--- src/rtl/ahb3lite_pkg.sv ---
// Shared AHB3-Lite encodings used across the interconnect matrix.
package ahb3lite_pkg;
    typedef enum logic [1:0] {
        HTRANS_IDLE   = 2'b00,
        HTRANS_BUSY   = 2'b01,
        HTRANS_NONSEQ = 2'b10,
        HTRANS_SEQ    = 2'b11
    } htrans_e;
endpackage

--- src/rtl/ahb3lite_interconnect_slave_priority.sv ---
// Highest programmed priority among the currently requesting masters (0 when none request).
module ahb3lite_interconnect_slave_priority #(
    parameter int MASTERS       = 3,
    parameter int PRIORITY_BITS = 2
) (
    input  logic [MASTERS-1:0]                    HSEL,
    input  logic [MASTERS-1:0][PRIORITY_BITS-1:0] mst_priority,
    output logic [PRIORITY_BITS-1:0]              maxprio
);
    always_comb begin
        maxprio = '0;
        for (int i = 0; i < MASTERS; i++) begin
            if (HSEL[i] && (mst_priority[i] > maxprio))
                maxprio = mst_priority[i];
        end
    end
endmodule

--- src/rtl/ahb3lite_interconnect_slave_arbiter.sv ---
// Per-slave-port arbiter: priority + round-robin address-phase grant with burst/lock hold,
// plus data-phase owner tracking for response routing.
module ahb3lite_interconnect_slave_arbiter
    import ahb3lite_pkg::*;
#(
    parameter int MASTERS       = 3,
    parameter int PRIORITY_BITS = $clog2(MASTERS + 1),
    parameter int MASTER_BITS   = (MASTERS > 1) ? $clog2(MASTERS) : 1
) (
    input  logic                                  HCLK,
    input  logic                                  HRESET,
    input  logic [MASTERS-1:0]                    mst_HSEL,
    input  logic [MASTERS-1:0][1:0]               mst_HTRANS,
    input  logic [MASTERS-1:0]                    mst_HMASTLOCK,
    input  logic [MASTERS-1:0][PRIORITY_BITS-1:0] mst_priority,
    input  logic                                  slv_HREADY,
    output logic [MASTERS-1:0]                    grant_o,
    output logic [MASTER_BITS-1:0]                addr_owner_o,
    output logic [MASTER_BITS-1:0]                data_owner_o,
    output logic                                  data_valid_o
);
    typedef enum logic [1:0] {ST_IDLE, ST_GRANTED, ST_BURST, ST_LOCKED} arb_state_e;

    arb_state_e               state, state_n;
    logic [MASTER_BITS-1:0]   rr_ptr, rr_n, owner_n;
    logic [MASTERS-1:0]       req, cand, grant_n;
    logic [PRIORITY_BITS-1:0] maxprio;
    logic                     has_owner, own_sel, own_lock, data_valid_n;
    logic [1:0]               own_trans;

    // First candidate strictly after ptr, searching upward with wrap; ptr itself comes last.
    function automatic logic [MASTER_BITS-1:0] rr_pick(input logic [MASTERS-1:0] c,
                                                       input logic [MASTER_BITS-1:0] ptr);
        logic [MASTER_BITS-1:0] pick;
        logic                   found;
        int                     idx;
        pick  = '0;
        found = 1'b0;
        for (int k = 1; k <= MASTERS; k++) begin
            idx = (int'(ptr) + k) % MASTERS;
            if (!found && c[idx]) begin
                pick  = MASTER_BITS'(idx);
                found = 1'b1;
            end
        end
        return pick;
    endfunction

    always_comb begin
        for (int i = 0; i < MASTERS; i++)
            req[i] = mst_HSEL[i] && (mst_HTRANS[i] == HTRANS_NONSEQ);
    end

    ahb3lite_interconnect_slave_priority #(
        .MASTERS       (MASTERS),
        .PRIORITY_BITS (PRIORITY_BITS)
    ) u_priority (
        .HSEL         (req),
        .mst_priority (mst_priority),
        .maxprio      (maxprio)
    );

    always_comb begin
        for (int i = 0; i < MASTERS; i++)
            cand[i] = req[i] && (mst_priority[i] == maxprio);
    end

    assign has_owner = |grant_o;
    assign own_sel   = mst_HSEL[addr_owner_o];
    assign own_trans = mst_HTRANS[addr_owner_o];
    assign own_lock  = mst_HMASTLOCK[addr_owner_o];

    always_comb begin
        state_n      = state;
        grant_n      = grant_o;
        owner_n      = addr_owner_o;
        rr_n         = rr_ptr;
        data_valid_n = has_owner && ((own_trans == HTRANS_NONSEQ) || (own_trans == HTRANS_SEQ));
        if (has_owner && own_sel && own_lock) begin
            state_n = ST_LOCKED;
        end else if (has_owner && own_sel &&
                     ((own_trans == HTRANS_SEQ) || (own_trans == HTRANS_BUSY))) begin
            state_n = ST_BURST;
        end else if (|cand) begin
            // A dropped HSEL mid-burst lands here too and is simply a release.
            owner_n          = rr_pick(cand, rr_ptr);
            grant_n          = '0;
            grant_n[owner_n] = 1'b1;
            rr_n             = owner_n;
            state_n          = ST_GRANTED;
        end else begin
            grant_n = '0;
            owner_n = '0;
            state_n = ST_IDLE;
        end
    end

    always_ff @(posedge HCLK) begin
        if (HRESET) begin
            state        <= ST_IDLE;
            grant_o      <= '0;
            addr_owner_o <= '0;
            data_owner_o <= '0;
            data_valid_o <= 1'b0;
            rr_ptr       <= MASTER_BITS'(MASTERS - 1);
        end else if (slv_HREADY) begin
            state        <= state_n;
            grant_o      <= grant_n;
            addr_owner_o <= owner_n;
            data_owner_o <= addr_owner_o;
            data_valid_o <= data_valid_n;
            rr_ptr       <= rr_n;
        end
    end
endmodule
--- config.mk ---
export PLATFORM = ihp-sg13g2
export DESIGN_NAME = ahb3lite_interconnect_slave_arbiter
export DESIGN_NICKNAME = d
export VERILOG_FILES = /design/src/rtl/ahb3lite_pkg.sv /design/src/rtl/ahb3lite_interconnect_slave_priority.sv /design/src/rtl/ahb3lite_interconnect_slave_arbiter.sv
export SDC_FILE = /design/constraint.sdc
export NUM_CORES = 1
export LEC_CHECK = 0
export ABC_AREA = 1
export BUFFER_PORTS_ARGS = -buffer_cell sg13g2_buf_2
export CAP_MARGIN = 20
export CORE_AREA = 18 18 81 84
export DETAILED_ROUTE_END_ITERATION = 8
export DIE_AREA = 0 0 99 102
export MAX_ROUTING_LAYER = Metal4
export PLACE_DENSITY_LB_ADDON = 0.15
export SLEW_MARGIN = 40
export SYNTH_ARGS = -nofsm -noshare
export SYNTH_HDL_FRONTEND = slang
export SYNTH_SLANG_ARGS = --single-unit
--- constraint.sdc ---
create_clock -name HCLK -period 1.6 [get_ports HCLK]
set_input_delay 0.24 -clock HCLK [delete_from_list [all_inputs] [get_ports HCLK]]
set_output_delay 0.24 -clock HCLK [all_outputs]
set_load 0.005 [all_outputs]
; Yosys cells after proc, flatten, opt, wreduce, memory -nomap -nowiden
; Index checks and enable logic that the tools add are counted.
[classes]
addsub = 3
n_div = 3
magnitude_cmp = 9
n_eq_ne = 9
n_mux = 36
n_bitwise = 2
reduce_logical = 24
[op_table]
columns = cell, count
row1 = less-than comparator 32 x 4 -> 1 bit (second input constant), 3
row2 = remainder unit 32 x 3 -> 32 bit (second input constant), 3
row3 = 2-to-1 mux 2 bit, 11
row4 = 2-to-1 mux 1 bit, 17
row5 = logical AND 1 bit, 16
row6 = binary-select mux 1 bit (select 2 bit), 5
row7 = equality test 2 bit (second input constant), 5
row8 = adder 2 x 2 -> 3 bit (second input constant), 2
row9 = equality test 2 bit, 3
row10 = less-than comparator 2 x 3 -> 1 bit (second input constant), 2
row11 = OR reduction 3 bit, 2
row12 = binary-select mux 2 bit (select 2 bit), 1
row13 = > comparator 2 bit, 2
row14 = AND reduction 4 bit, 1
row15 = adder 2 x 1 -> 3 bit (second input constant), 1
row16 = 2-to-1 mux 3 bit, 1
row17 = AND reduction 3 bit, 1
row18 = demux 1 bit (select 2 bit), 1
row19 = equality test 2 x 1 -> 1 bit (second input constant), 1
row20 = >= comparator 2 x 1 -> 1 bit (second input constant), 1
row21 = > comparator 2 x 1 -> 1 bit (second input constant), 1
row22 = zero test 1 bit, 2
row23 = logical OR 1 bit, 2
row24 = NOT 1 bit, 2
[totals]
reg_bits = 10
in_bits = 21
out_inout_bits = 8
elab_cells = 91

; Depth between registers and ports, before layout
; Gate-level depths: netlist of run 1.
[depth]
word_depth = 36
depth_mapped = 19
depth_no_buf = 19

; By module
; A second synthesis of run 1 with hierarchy kept.
[unflattened]
cells_unflattened = 123
area_unflattened_um2 = 1398.9
[by_module_without_submodules]
columns = module, n_inst, cells_per_inst, area_each_um2, seq_area_each_um2
row1 = ahb3lite_interconnect_slave_arbiter, 1, 104, 1233.8, 391.9
row2 = ahb3lite_interconnect_slave_priority, 1, 19, 165.1, 0.0

; Worst setup path before layout of run 1
; No wires, ideal clock.
[synth_timing]
path_kind = input-to-reg
startpoint = input port mst_HTRANS[0] (netlist bit)
endpoint = register grant_o[0]
setup_ps = 118
arrival_ps = 1302
required_time_ps = 1482
path_slack_ps = 180
stages = 17
path_buffers = 0
cell_sequence = inv_2 nor2b_2 nand2_2 nand2_2 nand2_2 nand2_2 nand2_2 or2_1 nand3_1 nand2_1 nor2b_2 nand2_1 nor3_1 nor2_1 nor2b_1 nor2b_1 nor2b_1
[synth_between]
elab_chain_cells = 36
elab_cells_between_ends = 58
cone_classes = 4 x order compare / 6 x eq/ne / 31 x mux / 1 x bitwise / 16 x reduce/logical
[synth_lines]
columns = element, line
row1 = from (decl), ahb3lite_interconnect_slave_arbiter.sv:13  ; input logic [MASTERS-1:0][1:0] mst_HTRANS,
row2 = equality test 2 bit, ahb3lite_interconnect_slave_arbiter.sv:51  ; req[i] = mst_HSEL[i] && (mst_HTRANS[i] == HTRANS_NONSEQ);
row3 = logical AND 1 bit, ahb3lite_interconnect_slave_arbiter.sv:51
row4 = logical AND 1 bit, ahb3lite_interconnect_slave_priority.sv:13  ; if (HSEL[i] && (mst_priority[i] > maxprio))
row5 = 2-to-1 mux 2 bit, ahb3lite_interconnect_slave_priority.sv:13
row6 = > comparator 2 bit, ahb3lite_interconnect_slave_priority.sv:13
row7 = logical AND 1 bit, ahb3lite_interconnect_slave_priority.sv:13
row8 = 2-to-1 mux 2 bit, ahb3lite_interconnect_slave_priority.sv:13
row9 = > comparator 2 bit, ahb3lite_interconnect_slave_priority.sv:13
row10 = (+20 left out), --
row11 = 2-to-1 mux 2 bit, ahb3lite_interconnect_slave_arbiter.sv:84  ; end else if (|cand) begin
row12 = 2-to-1 mux 2 bit, ahb3lite_interconnect_slave_arbiter.sv:81  ; end else if (has_owner && own_sel &&
row13 = 2-to-1 mux 2 bit, ahb3lite_interconnect_slave_arbiter.sv:79  ; if (has_owner && own_sel && own_lock) begin
row14 = less-than comparator 2 x 3 -> 1 bit (implied by the code) / >= comparator 2 x 1 -> 1 bit (equally long branches), ahb3lite_interconnect_slave_arbiter.sv:88  ; grant_n[owner_n] = 1'b1;
row15 = logical AND 1 bit (implied by the code), ahb3lite_interconnect_slave_arbiter.sv:88
row16 = 2-to-1 mux 1 bit (implied by the code), ahb3lite_interconnect_slave_arbiter.sv:88
row17 = demux 1 bit (select 2 bit), ahb3lite_interconnect_slave_arbiter.sv:88
row18 = 2-to-1 mux 3 bit, ahb3lite_interconnect_slave_arbiter.sv:84
row19 = to (signal assigned), ahb3lite_interconnect_slave_arbiter.sv:108  ; grant_o <= grant_n;
row20 = to (decl), ahb3lite_interconnect_slave_arbiter.sv:17  ; output logic [MASTERS-1:0] grant_o,
; Parallel ways exist; a longest one is shown, timed or not. The select of a mux whose other input is x is not followed.
; A chain may end at the register's enable or synchronous reset.

; Final worst setup path of run 1
[layout_timing]
startpoint = input port mst_HTRANS[0] (netlist bit)
endpoint = register grant_o[2]
; Same word-level chain as after synthesis.

==> flow_metrics.py, run 1 <==
metrics = {
    "die": {
        "num_rows": 17,
        "die_w_um": 99,
        "core_mm2": 0.00401,
        "dieHeight_um": 102,
        "nWellTaps": 0,
        "dieArea_mm2": 0.0101,
        "ioPinCount": 29,
        "initial_core_util": 0.342,
    },
    "timing": {
        "slew_viol_final": 0,
        "finalClockSkew_ps": 3.80,
        "slew_headroom": 0.917,
        "fanout_violations": 0,
        "final.min_clock_period_ps": 1530,
        "tightestPinTransition_ps": 207,
        "clock.fmax_ghz": 0.654,
        "hold_violations": 0,
        "setup_violations": 0,
        "period_share": 0.956,
        "setup_slack_ps": 71.1,
    },
    "cells_and_area": {
        "finalNetCount": 203,
        "drive_above_1_share": 0.294,
        "design_area_mm2": 0.00186,
        "area.growth.synth_to_final_pct": 35.3,
        "stdcell_count": 180,
        "fin_util": 0.463,
        "antenna_cells": 0,
        "fillers": 281,
    },
    "grt": {
        "grt_max_degree": 9,
        "antenna_found_initial": 0,
        "grt_pass1_vias": 925,
        "grt_pass1_wl_um": 5170,
        "grt_use_total": 0.0625,
        "grt_overflow": 0,
    },
    "clock_tree": {
        "clk_pin_slew_ps": 50,
        "clock_sinks": 8,
        "cts-buffers-inserted": 3,
        "cts_buffer_depth": 2,
        "cts_max_level": 1,
        "root_buffer": "buf_2",
        "clock_latency_ps": 150,
        "cts_tree": "done",
        "cts.hold.buffers_added": 0,
    },
    "synth": {
        "seq_area_frac_synth": 0.286,
        "syn_inst": 123,
        "synth.top_cells.by_area": "dfrbpq_1 (29%), nand3_1 (13%), nand2_1 (9.0%)",
        "synth_top_area_share": 0.286,
        "synth_warnings": 1,
        "yosysTopAreaCell": "dfrbpq_1",
        "post_synth_instance_area_mm2": 0.00137,
        "yosysUniqueCellTypes": 20,
        "syn_area_per_cell_um2": 11.2,
        "synth_seq_cells": 8,
    },
    "routing": {
        "dr.pass1.iters": 4,
        "drtIter0Drc": 31,
        "wl_per_cell_um": 18.3,
        "routed_wl_um": 3290,
        "vias_per_cell": 5.22,
        "route.detailed.drc": 0,
        "via_count": 939,
        "antenna_left": 0,
    },
    "critical_path": {
        "crit_arrival_ps": 1560,
        "critPathLaunchType": "input port",
        "cp.required_ps": 1630,
        "worstPathCellList": "buf_2, inv_2, nor2b_2, nand2_2, nand2_2, nand2_2, nand2_2, nand2_2, or2_1, nand3_1, nand2_1, nor2b_2, nand2_1, nor2b_1, nor2b_2, buf_1, a21oi_2, a21oi_2, nor2_2",
        "worstPathBufferInverterCount": 3,
        "path_class": "input port to register",
        "critPathLaunch": "mst_HTRANS[0]",
        "max_stage_delay_ps": 150,
        "critical_path.top_delay_family": "simple AND/OR/NAND/NOR gates",
        "reg2reg_from": "rr_ptr[0]",
        "slowest_stage": "or2_1",
        "cp_max_fo": 5,
        "crit_path_frequent_cell": "nand2_2",
        "r2r_slack_ps": 240,
        "end_kind": "register",
    },
    "hold_path": {
        "hold_class": "input port to register",
        "min-delay-start": "HRESET",
    },
    "run": {
        "cap_violations": 0,
    },
    "place": {
        "dpl_cell_area_mm2": 0.00176,
        "gp_congestion": 0.556,
        "hpwlAfterDp_um": 2710,
        "dp.cells": 170,
        "dp_slack_ps": -48.8,
        "io_buffers": 28,
    },
    "power_and_ir_drop": {
        "power_switching_w": 0.000105,
        "p_int_w": 0.000361,
        "p_leak_nw": 137,
        "p_total_w": 0.000467,
        "switching_share": 0.226,
        "ir_drop_mv": 3.50,
        "clockPowerShare": 0.176,
        "p_per_area_mw_per_mm2": 251,
        "comb_power_share": 0.218,
        "seq_power_share": 0.606,
    },
    "run_status": {
        "status": "complete, no violations",
    },
}
-- stage by stage --
| stage | hold slack [ps] | setup TNS [ps] |
|---|---|---|
| 2_1_floorplan | 293 | 0 |
| 3_3_place_gp | 312 | -39.5 |
| 3_5_place_dp | 317 | -104 |
| 4_1_cts | 220 | 0 |
| 5_1_grt | 211 | -60.3 |
| 6_report | 222 | 0 |
-- cells in the final DEF (no fill, tap or decap), drive strengths merged --
| master | n |
|---|---|
| a21oi | 10 |
| a22oi | 1 |
| buf | 52 |
| dfrbpq | 8 |
| inv | 19 |
| nand2 | 28 |
| nand3 | 20 |
| nand3b | 1 |
| nor2 | 9 |
| nor2b | 8 |
| nor3 | 4 |
| o21ai | 11 |
| or2 | 1 |
| tiehi | 8 |
-- power by group through the flow --
stage	logic, W	registers, W	clock network [W]
detailed placement	0.0000968	0.000286	0
CTS	0.0000975	0.000282	0.0000830
floorplan	0.0000552	0.000286	0
global route	0.000114	0.000283	0.0000941
global placement	0.0000943	0.000286	0
finish	0.000102	0.000282	0.0000823
-- registers in the layout, indices dropped and copies added, names as in the netlist --
name / count
data_owner_o: 2
data_valid_o: 1
grant_o: 3
rr_ptr: 2
-- path summary, 6_finish.rpt --
kind | end | cells after the start
setup / recovery | grant_o[2] | 19
hold / removal | grant_o[1] | 2
setup reg to reg | grant_o[2] | 13
hold reg to reg | data_owner_o[1] | 2
-- metal layers --
metal   vias to the layer above  track usage  wire length, µm
Metal1                      511            -                -
Metal2                      408        0.118             1840
Metal3                       20       0.0680             1370
Metal4                        0            0               76
Metal5                        -            -                0
-- cell families after synthesis --
kind of cell | after synthesis | synth area share
other cells | 1 | 0.00529
compound gates | 22 | 0.151
simple gates | 71 | 0.471
buf+inv | 21 | 0.0873
flops | 8 | 0.286
-- Yosys cell counts --
cell      instances
a21oi_2           1
nand3_1          20
or2_1             1
inv_2             1
a22oi_1           1
nor3_2            1
nor2_1            8
nor2_2            1
nor3_1            3
a21oi_1           9
o21ai_1          11
nor2b_1           4
tiehi             1
nor2b_2           4
nand3b_1          1
inv_1            18
buf_1             2
nand2_1          17
dfrbpq_1          8
nand2_2          11
-- cell type report --
type	instances	area (µm²)	share of cell area
multi-input combinational	93	867	0.467
inverter	19	105	0.0567
tie	8	58.1	0.0313
timing repair buffer	49	406	0.219
clock buffer	3	27.2	0.0147
sequential	8	392	0.211
-- what timing repair did --
action                     4_1_cts  5_1_grt
setup endpoints to repair        0        2
resized for setup                0        3
setup buffers                    0        7
(Power assumes the default switching activity.)
==> inputs of run 2 (changes only) <==
Settings changed: CORE_AREA 18 18 81 84 to 25 25 88 91, DIE_AREA 0 0 99 102 to 0 0 113 116.
==> run 2 against run 1 <==
Routed wire length rose by 4.3%. Global-route usage is 1.3 points lower. Sequential cell count did not move. Clock skew increased by 1.9 ps. Largest power group unchanged. Total power rose by 1.0%. Count of clock-buffer cells in the layout stayed put. Critical endpoint is now grant_o[0]. Via count is 4.5% lower. Setup slack better by 38 ps. Critical path type unchanged. Sequential power is essentially flat. Non-clock buffer count decreased by 1. Highest routed layer unchanged. Die area increased by 30%.
==> flow_metrics.py, run 2 (synthesized netlist as in run 1, its figures left out) <==
metrics = {
    "run_status": {
        "status": "complete, no violations",
    },
    "critical_path": {
        "crit_path_frequent_cell": "nand2_2",
        "path_class": "input port to register",
        "r2r_cells": 11,
        "cp_max_fo": 5,
        "critPathLaunch": "mst_HTRANS[0]",
        "max_stage_delay_ps": 150,
        "slowest_stage": "nand3_1",
        "r2r_end": "grant_o[0]",
        "critical_path.top_delay_family": "simple AND/OR/NAND/NOR gates",
        "end_kind": "register",
        "critPathLaunchType": "input port",
        "cp.required_ps": 1650,
        "worstPathBufferInverterCount": 3,
        "worstPathCellList": "buf_8, inv_4, nor2b_2, nand2_2, nand2_2, nand2_2, nand2_2, nand2_2, or2_1, nand3_1, nand3_1, buf_1, nor3_1, nor2_1, nor2b_1, nor2b_1, nor2b_1",
        "reg2reg_from": "rr_ptr[0]",
        "crit_arrival_ps": 1540,
        "r2r_slack_ps": 260,
    },
    "cells_and_area": {
        "final_common_cell": "buf_2",
        "layout_common_cells": "buf_2 (28), nand3_1 (20), buf_1 (20)",
        "largest_register_ffs": 3,
        "regArea_um2": 392,
        "finalNetCount": 202,
        "multi_input_area_um2": 876,
        "largest_register": "grant_o",
        "fillers": 273,
        "antenna_cells": 0,
        "design_area_mm2": 0.00191,
        "largestRegisters": "grant_o (3), data_owner_o (2), rr_ptr (2)",
        "drive_above_1_share": 0.313,
        "area.growth.synth_to_final_pct": 39.2,
    },
    "grt": {
        "grt_pass1_wl_um": 5220,
        "grt_overflow": 0,
        "grt_use_metal4": 0,
        "use_metal2": 0.0925,
        "grt_use_total": 0.0490,
        "grt_pass1_vias": 882,
        "antenna_found_initial": 0,
        "top_usage_layer": "Metal2",
        "grt_max_degree": 9,
        "grt_use_metal3": 0.0535,
    },
    "timing": {
        "final.min_clock_period_ps": 1490,
        "setup_violations": 0,
        "hold_violations": 0,
        "slew_headroom": 0.909,
        "tightestPinTransition_ps": 229,
        "setup_slack_ps": 109,
        "finalClockSkew_ps": 5.68,
        "fanout_violations": 0,
        "period_share": 0.932,
        "slew_viol_final": 0,
        "clock.fmax_ghz": 0.671,
        "finalSetupTns_ps": 0,
    },
    "clock_tree": {
        "cts.hold.buffers_added": 0,
        "root_buffer": "buf_2",
        "cts_buffer_depth": 2,
        "cts-buffers-inserted": 3,
        "clock_latency_ps": 160,
        "cts_tree": "done",
        "clk_pin_slew_ps": 50,
        "clock_sinks": 8,
        "cts_max_level": 1,
    },
    "hold_path": {
        "holdPathStages": 2,
        "hold_class": "input port to register",
        "min-delay-start": "HRESET",
        "min_to": "grant_o[1]",
    },
    "power_and_ir_drop": {
        "switching_share": 0.222,
        "p_int_w": 0.000367,
        "ir_drop_mv": 2.25,
        "seq_power_share": 0.599,
        "clockPowerShare": 0.172,
        "p_leak_nw": 136,
        "p_per_area_mw_per_mm2": 247,
        "comb_power_share": 0.228,
        "power_switching_w": 0.000105,
    },
    "die": {
        "nWellTaps": 0,
        "die_w_um": 113,
        "ioPinCount": 29,
        "num_rows": 17,
        "core_mm2": 0.00401,
        "initial_core_util": 0.342,
        "dieHeight_um": 116,
        "dieArea_mm2": 0.0131,
    },
    "routing": {
        "wl_per_cell_um": 19.2,
        "dr.pass1.iters": 4,
        "drtIter0Drc": 41,
        "antenna_left": 0,
        "routed_wl_um": 3430,
        "vias_per_cell": 5.01,
        "via_count": 897,
        "route.detailed.drc": 0,
    },
    "place": {
        "io_buffers": 28,
        "dpl_cell_area_mm2": 0.00176,
        "dp_slack_ps": -43.5,
        "hpwlAfterDp_um": 2830,
        "gp_congestion": 0.653,
    },
    "run": {
        "cap_violations": 0,
    },
}
[run 2: cell count changes in the layout (fill, tap and decap cells not counted)]
| cell | change |
|---|---|
| buf_8 | +3 |
| nor2_2 | -1 |
| buf_1 | -1 |
| a21oi_2 | +1 |
| inv_2 | +1 |
| inv_1 | -2 |
| a21oi_1 | -1 |
| inv_4 | +1 |
| nor3_2 | +1 |
| buf_2 | -3 |
| nor3_1 | -1 |
| nor2_1 | +1 |
[run 2: power by group through the flow]
stage / registers (W) / logic [W] / clock network (W)
floorplan: 0.000286 / 0.0000552 / 0
global placement: 0.000286 / 0.0000954 / 0
detailed placement: 0.000286 / 0.0000967 / 0
CTS: 0.000282 / 0.0000971 / 0.0000847
global route: 0.000283 / 0.000121 / 0.0000942
finish: 0.000283 / 0.000108 / 0.0000812
[run 2: layer usage]
metal / routed length [µm] / vias up
Metal2: 2000 / 375
Metal1: - / 512
Metal3: 1400 / 10
Metal4: 33 / 0
Metal5: 0 / -
[run 2: per-stage QoR]
stage	util	total power, W	hold slack (ps)	instances
after global routing	0.476	0.000498	205	179
final	0.476	0.000471	214	179
after CTS	0.447	0.000464	210	173
after global placement	0.440	0.000382	312	170
after floorplan	-	0.000341	293	130
after detailed placement	0.440	0.000383	320	170
[run 2: worst max path at each step]
stage	endpoint	slack [ps]	cells past startpoint
after floorplan	grant_o[0]	180	17
after global placement	grant_o[0]	-0.7	18
after detailed placement	grant_o[2]	-40	16
after CTS	grant_o[2]	110	16
after global routing	grant_o[0]	-10	19
final	grant_o[0]	110	17
[run 2: cell type report]
class	count	area share
clock buffer	3	0.0143
inverter	19	0.0589
multi-input combinational	93	0.459
sequential	8	0.205
tie	8	0.0304
timing repair buffer	48	0.232
[run 2: repair_timing]
item | 4_1_cts | 5_1_grt
gates resized for setup | 0 | 10
setup buffers | 0 | 6
setup endpoints to repair | 0 | 4
==> inputs of run 3 (changes only) <==
Settings changed: CORE_AREA 25 25 88 91 to default, CORE_MARGIN from default to 25, CORE_UTILIZATION from default to 30, DIE_AREA 0 0 113 116 to default, SETUP_SLACK_MARGIN from default to 0.1.
==> run 3 against run 2 <==
Largest cell class unchanged. Via count up 0.11%. Combinational power about the same. Register-to-register slack about the same. Routed wire length up 2.5%.
==> flow_metrics.py, run 3 (synthesized netlist as in run 1, its figures left out) <==
metrics = {
    "run_status": {
        "status": "complete, no violations",
    },
    "place": {
        "io_buffers": 28,
        "gp_congestion": 0.656,
        "hpwlAfterDp_um": 2860,
    },
    "cells_and_area": {
        "multi_input_area_um2": 882,
        "area.growth.synth_to_final_pct": 37.8,
        "drive_above_1_share": 0.333,
        "layout_common_cells": "buf_2 (29), nand3_1 (20), inv_1 (17)",
        "largest_register": "grant_o",
        "largest_register_ffs": 3,
        "finalNetCount": 197,
        "fillers": 292,
        "regArea_um2": 392,
        "largestRegisters": "grant_o (3), data_owner_o (2), rr_ptr (2)",
        "antenna_cells": 0,
        "final_common_cell": "buf_2",
    },
    "timing": {
        "hold_violations": 0,
        "rsz0062_at_grt": "true",
        "period_share": 0.944,
        "slew_headroom": 0.918,
        "final.min_clock_period_ps": 1510,
        "fanout_violations": 0,
        "slew_viol_final": 0,
        "finalClockSkew_ps": 1.76,
        "tightestPinTransition_ps": 207,
        "clock.fmax_ghz": 0.662,
        "setup_violations": 0,
        "hold_slack_ps": 218,
    },
    "routing": {
        "routed_wl_um": 3520,
        "wl_per_cell_um": 20.2,
        "via_count": 898,
        "route.detailed.drc": 0,
        "drtIter0Drc": 42,
        "dr.pass1.iters": 4,
        "antenna_left": 0,
        "vias_per_cell": 5.16,
    },
    "clock_tree": {
        "clock_latency_ps": 150,
        "cts_buffer_depth": 2,
        "root_buffer": "buf_2",
        "clock_sinks": 8,
        "cts_tree": "done",
        "cts-buffers-inserted": 3,
        "clk_pin_slew_ps": 50,
        "cts_max_level": 1,
    },
    "die": {
        "die_w_um": 118,
        "nWellTaps": 0,
        "ioPinCount": 29,
        "core_mm2": 0.00429,
        "dieArea_mm2": 0.0138,
        "num_rows": 17,
        "initial_core_util": 0.320,
        "dieHeight_um": 118,
    },
    "grt": {
        "grt_overflow": 0,
        "grt_pass1_wl_um": 5240,
        "antenna_found_initial": 0,
        "grt_max_degree": 9,
        "grt_use_total": 0.0467,
        "grt_pass1_vias": 923,
    },
    "power_and_ir_drop": {
        "power_switching_w": 0.000103,
        "ir_drop_mv": 4.80,
        "seq_power_share": 0.599,
        "clockPowerShare": 0.168,
        "switching_share": 0.219,
        "p_total_w": 0.000472,
        "p_int_w": 0.000369,
        "comb_power_share": 0.233,
        "p_leak_nw": 156,
        "p_per_area_mw_per_mm2": 250,
    },
    "critical_path": {
        "cp_max_fo": 4,
        "crit_arrival_ps": 1550,
        "path_class": "input port to register",
        "slowest_stage": "nand3_1",
        "r2r_slack_ps": 260,
        "worstPathCellList": "buf_2, nand2_2, nor3_2, buf_1, nand2_2, nand2_2, nand2_2, nand2_2, or2_1, nand3_1, nand2_1, nor2b_2, nand2_2, nor2b_2, nor2b_2, nand3_1, nor2b_1, nor2b_1, nor2b_1",
        "critPathLaunchType": "input port",
        "max_stage_delay_ps": 140,
        "crit_path_frequent_cell": "nand2_2",
        "cp.required_ps": 1640,
        "end_kind": "register",
    },
    "hold_path": {
        "hold_class": "input port to register",
    },
    "run": {
        "cap_violations": 0,
    },
}
-- run 3: changes by cell type in the layout (fill, tap and decap cells not counted), moves of 2 or more --
cell / delta
a21oi_1: +3
nand2_2: +2
buf_1: -6
nand2_1: -2
buf_8: -2
a21oi_2: -3
-- run 3: final cells by class --
cell class / count / share of cell area
Sequential cell: 8 / 0.207
Multi-Input combinational cell: 93 / 0.466
Inverter: 19 / 0.0585
Tie cell: 8 / 0.0307
Timing Repair Buffer: 43 / 0.223
Clock buffer: 3 / 0.0144
-- run 3: critical path: cells and delay by family --
kind,cells,cell delay [ps]
buffers and inverters,2,160
and+or+nand+nor,17,1120
-- run 3: per-layer routing --
metal | vias up | wire [µm] | share of wire | GRT usage
Metal1 | 498 | - | - | -
Metal2 | 385 | 2050 | 0.58 | 0.0902
Metal3 | 15 | 1410 | 0.40 | 0.0490
Metal4 | 0 | 58 | 0.016 | 0
Metal5 | - | 0 | 0 | -
-- run 3: metrics by stage --
step | cell area (µm²) | worst slack (ps) | setup TNS [ps] | cells | util
after floorplan | 1420 | 180 | 0 | 130 | -
after global placement | 1730 | -11.5 | -11.5 | 165 | 0.403
after detailed placement | 1730 | -49.3 | -84.9 | 165 | 0.403
after CTS | 1750 | 108 | 0 | 168 | 0.409
after global routing | 1890 | -44.4 | -64.4 | 174 | 0.441
final | 1890 | 89.1 | 0 | 174 | 0.441
-- run 3: path summary, 6_finish.rpt --
kind,from,cells after the start,endpoint
worst max register to register,rr_ptr[0],10,rr_ptr[0]
worst min register to register,rr_ptr[0],2,rr_ptr[0]
worst min-delay path,HRESET,2,grant_o[1]
worst max-delay path,mst_HSEL[1],19,grant_o[0]
-- run 3: timing repair --
action / CTS / global route
setup endpoints to repair: 0 / 5
endpoints found under the hold margin: 0 / 0
hold buffers: 0 / 0
setup buffers: 0 / 6
gates resized for setup: 0 / 11
-- run 3: power by group through the flow --
stage,combinational (W),clock (W),sequential (W)
2_1_floorplan,0.0000552,0,0.000286
3_3_place_gp,0.0000947,0,0.000286
3_5_place_dp,0.0000959,0,0.000286
4_1_cts,0.0000964,0.0000835,0.000282
5_1_grt,0.000123,0.0000942,0.000283
6_report,0.000110,0.0000794,0.000283
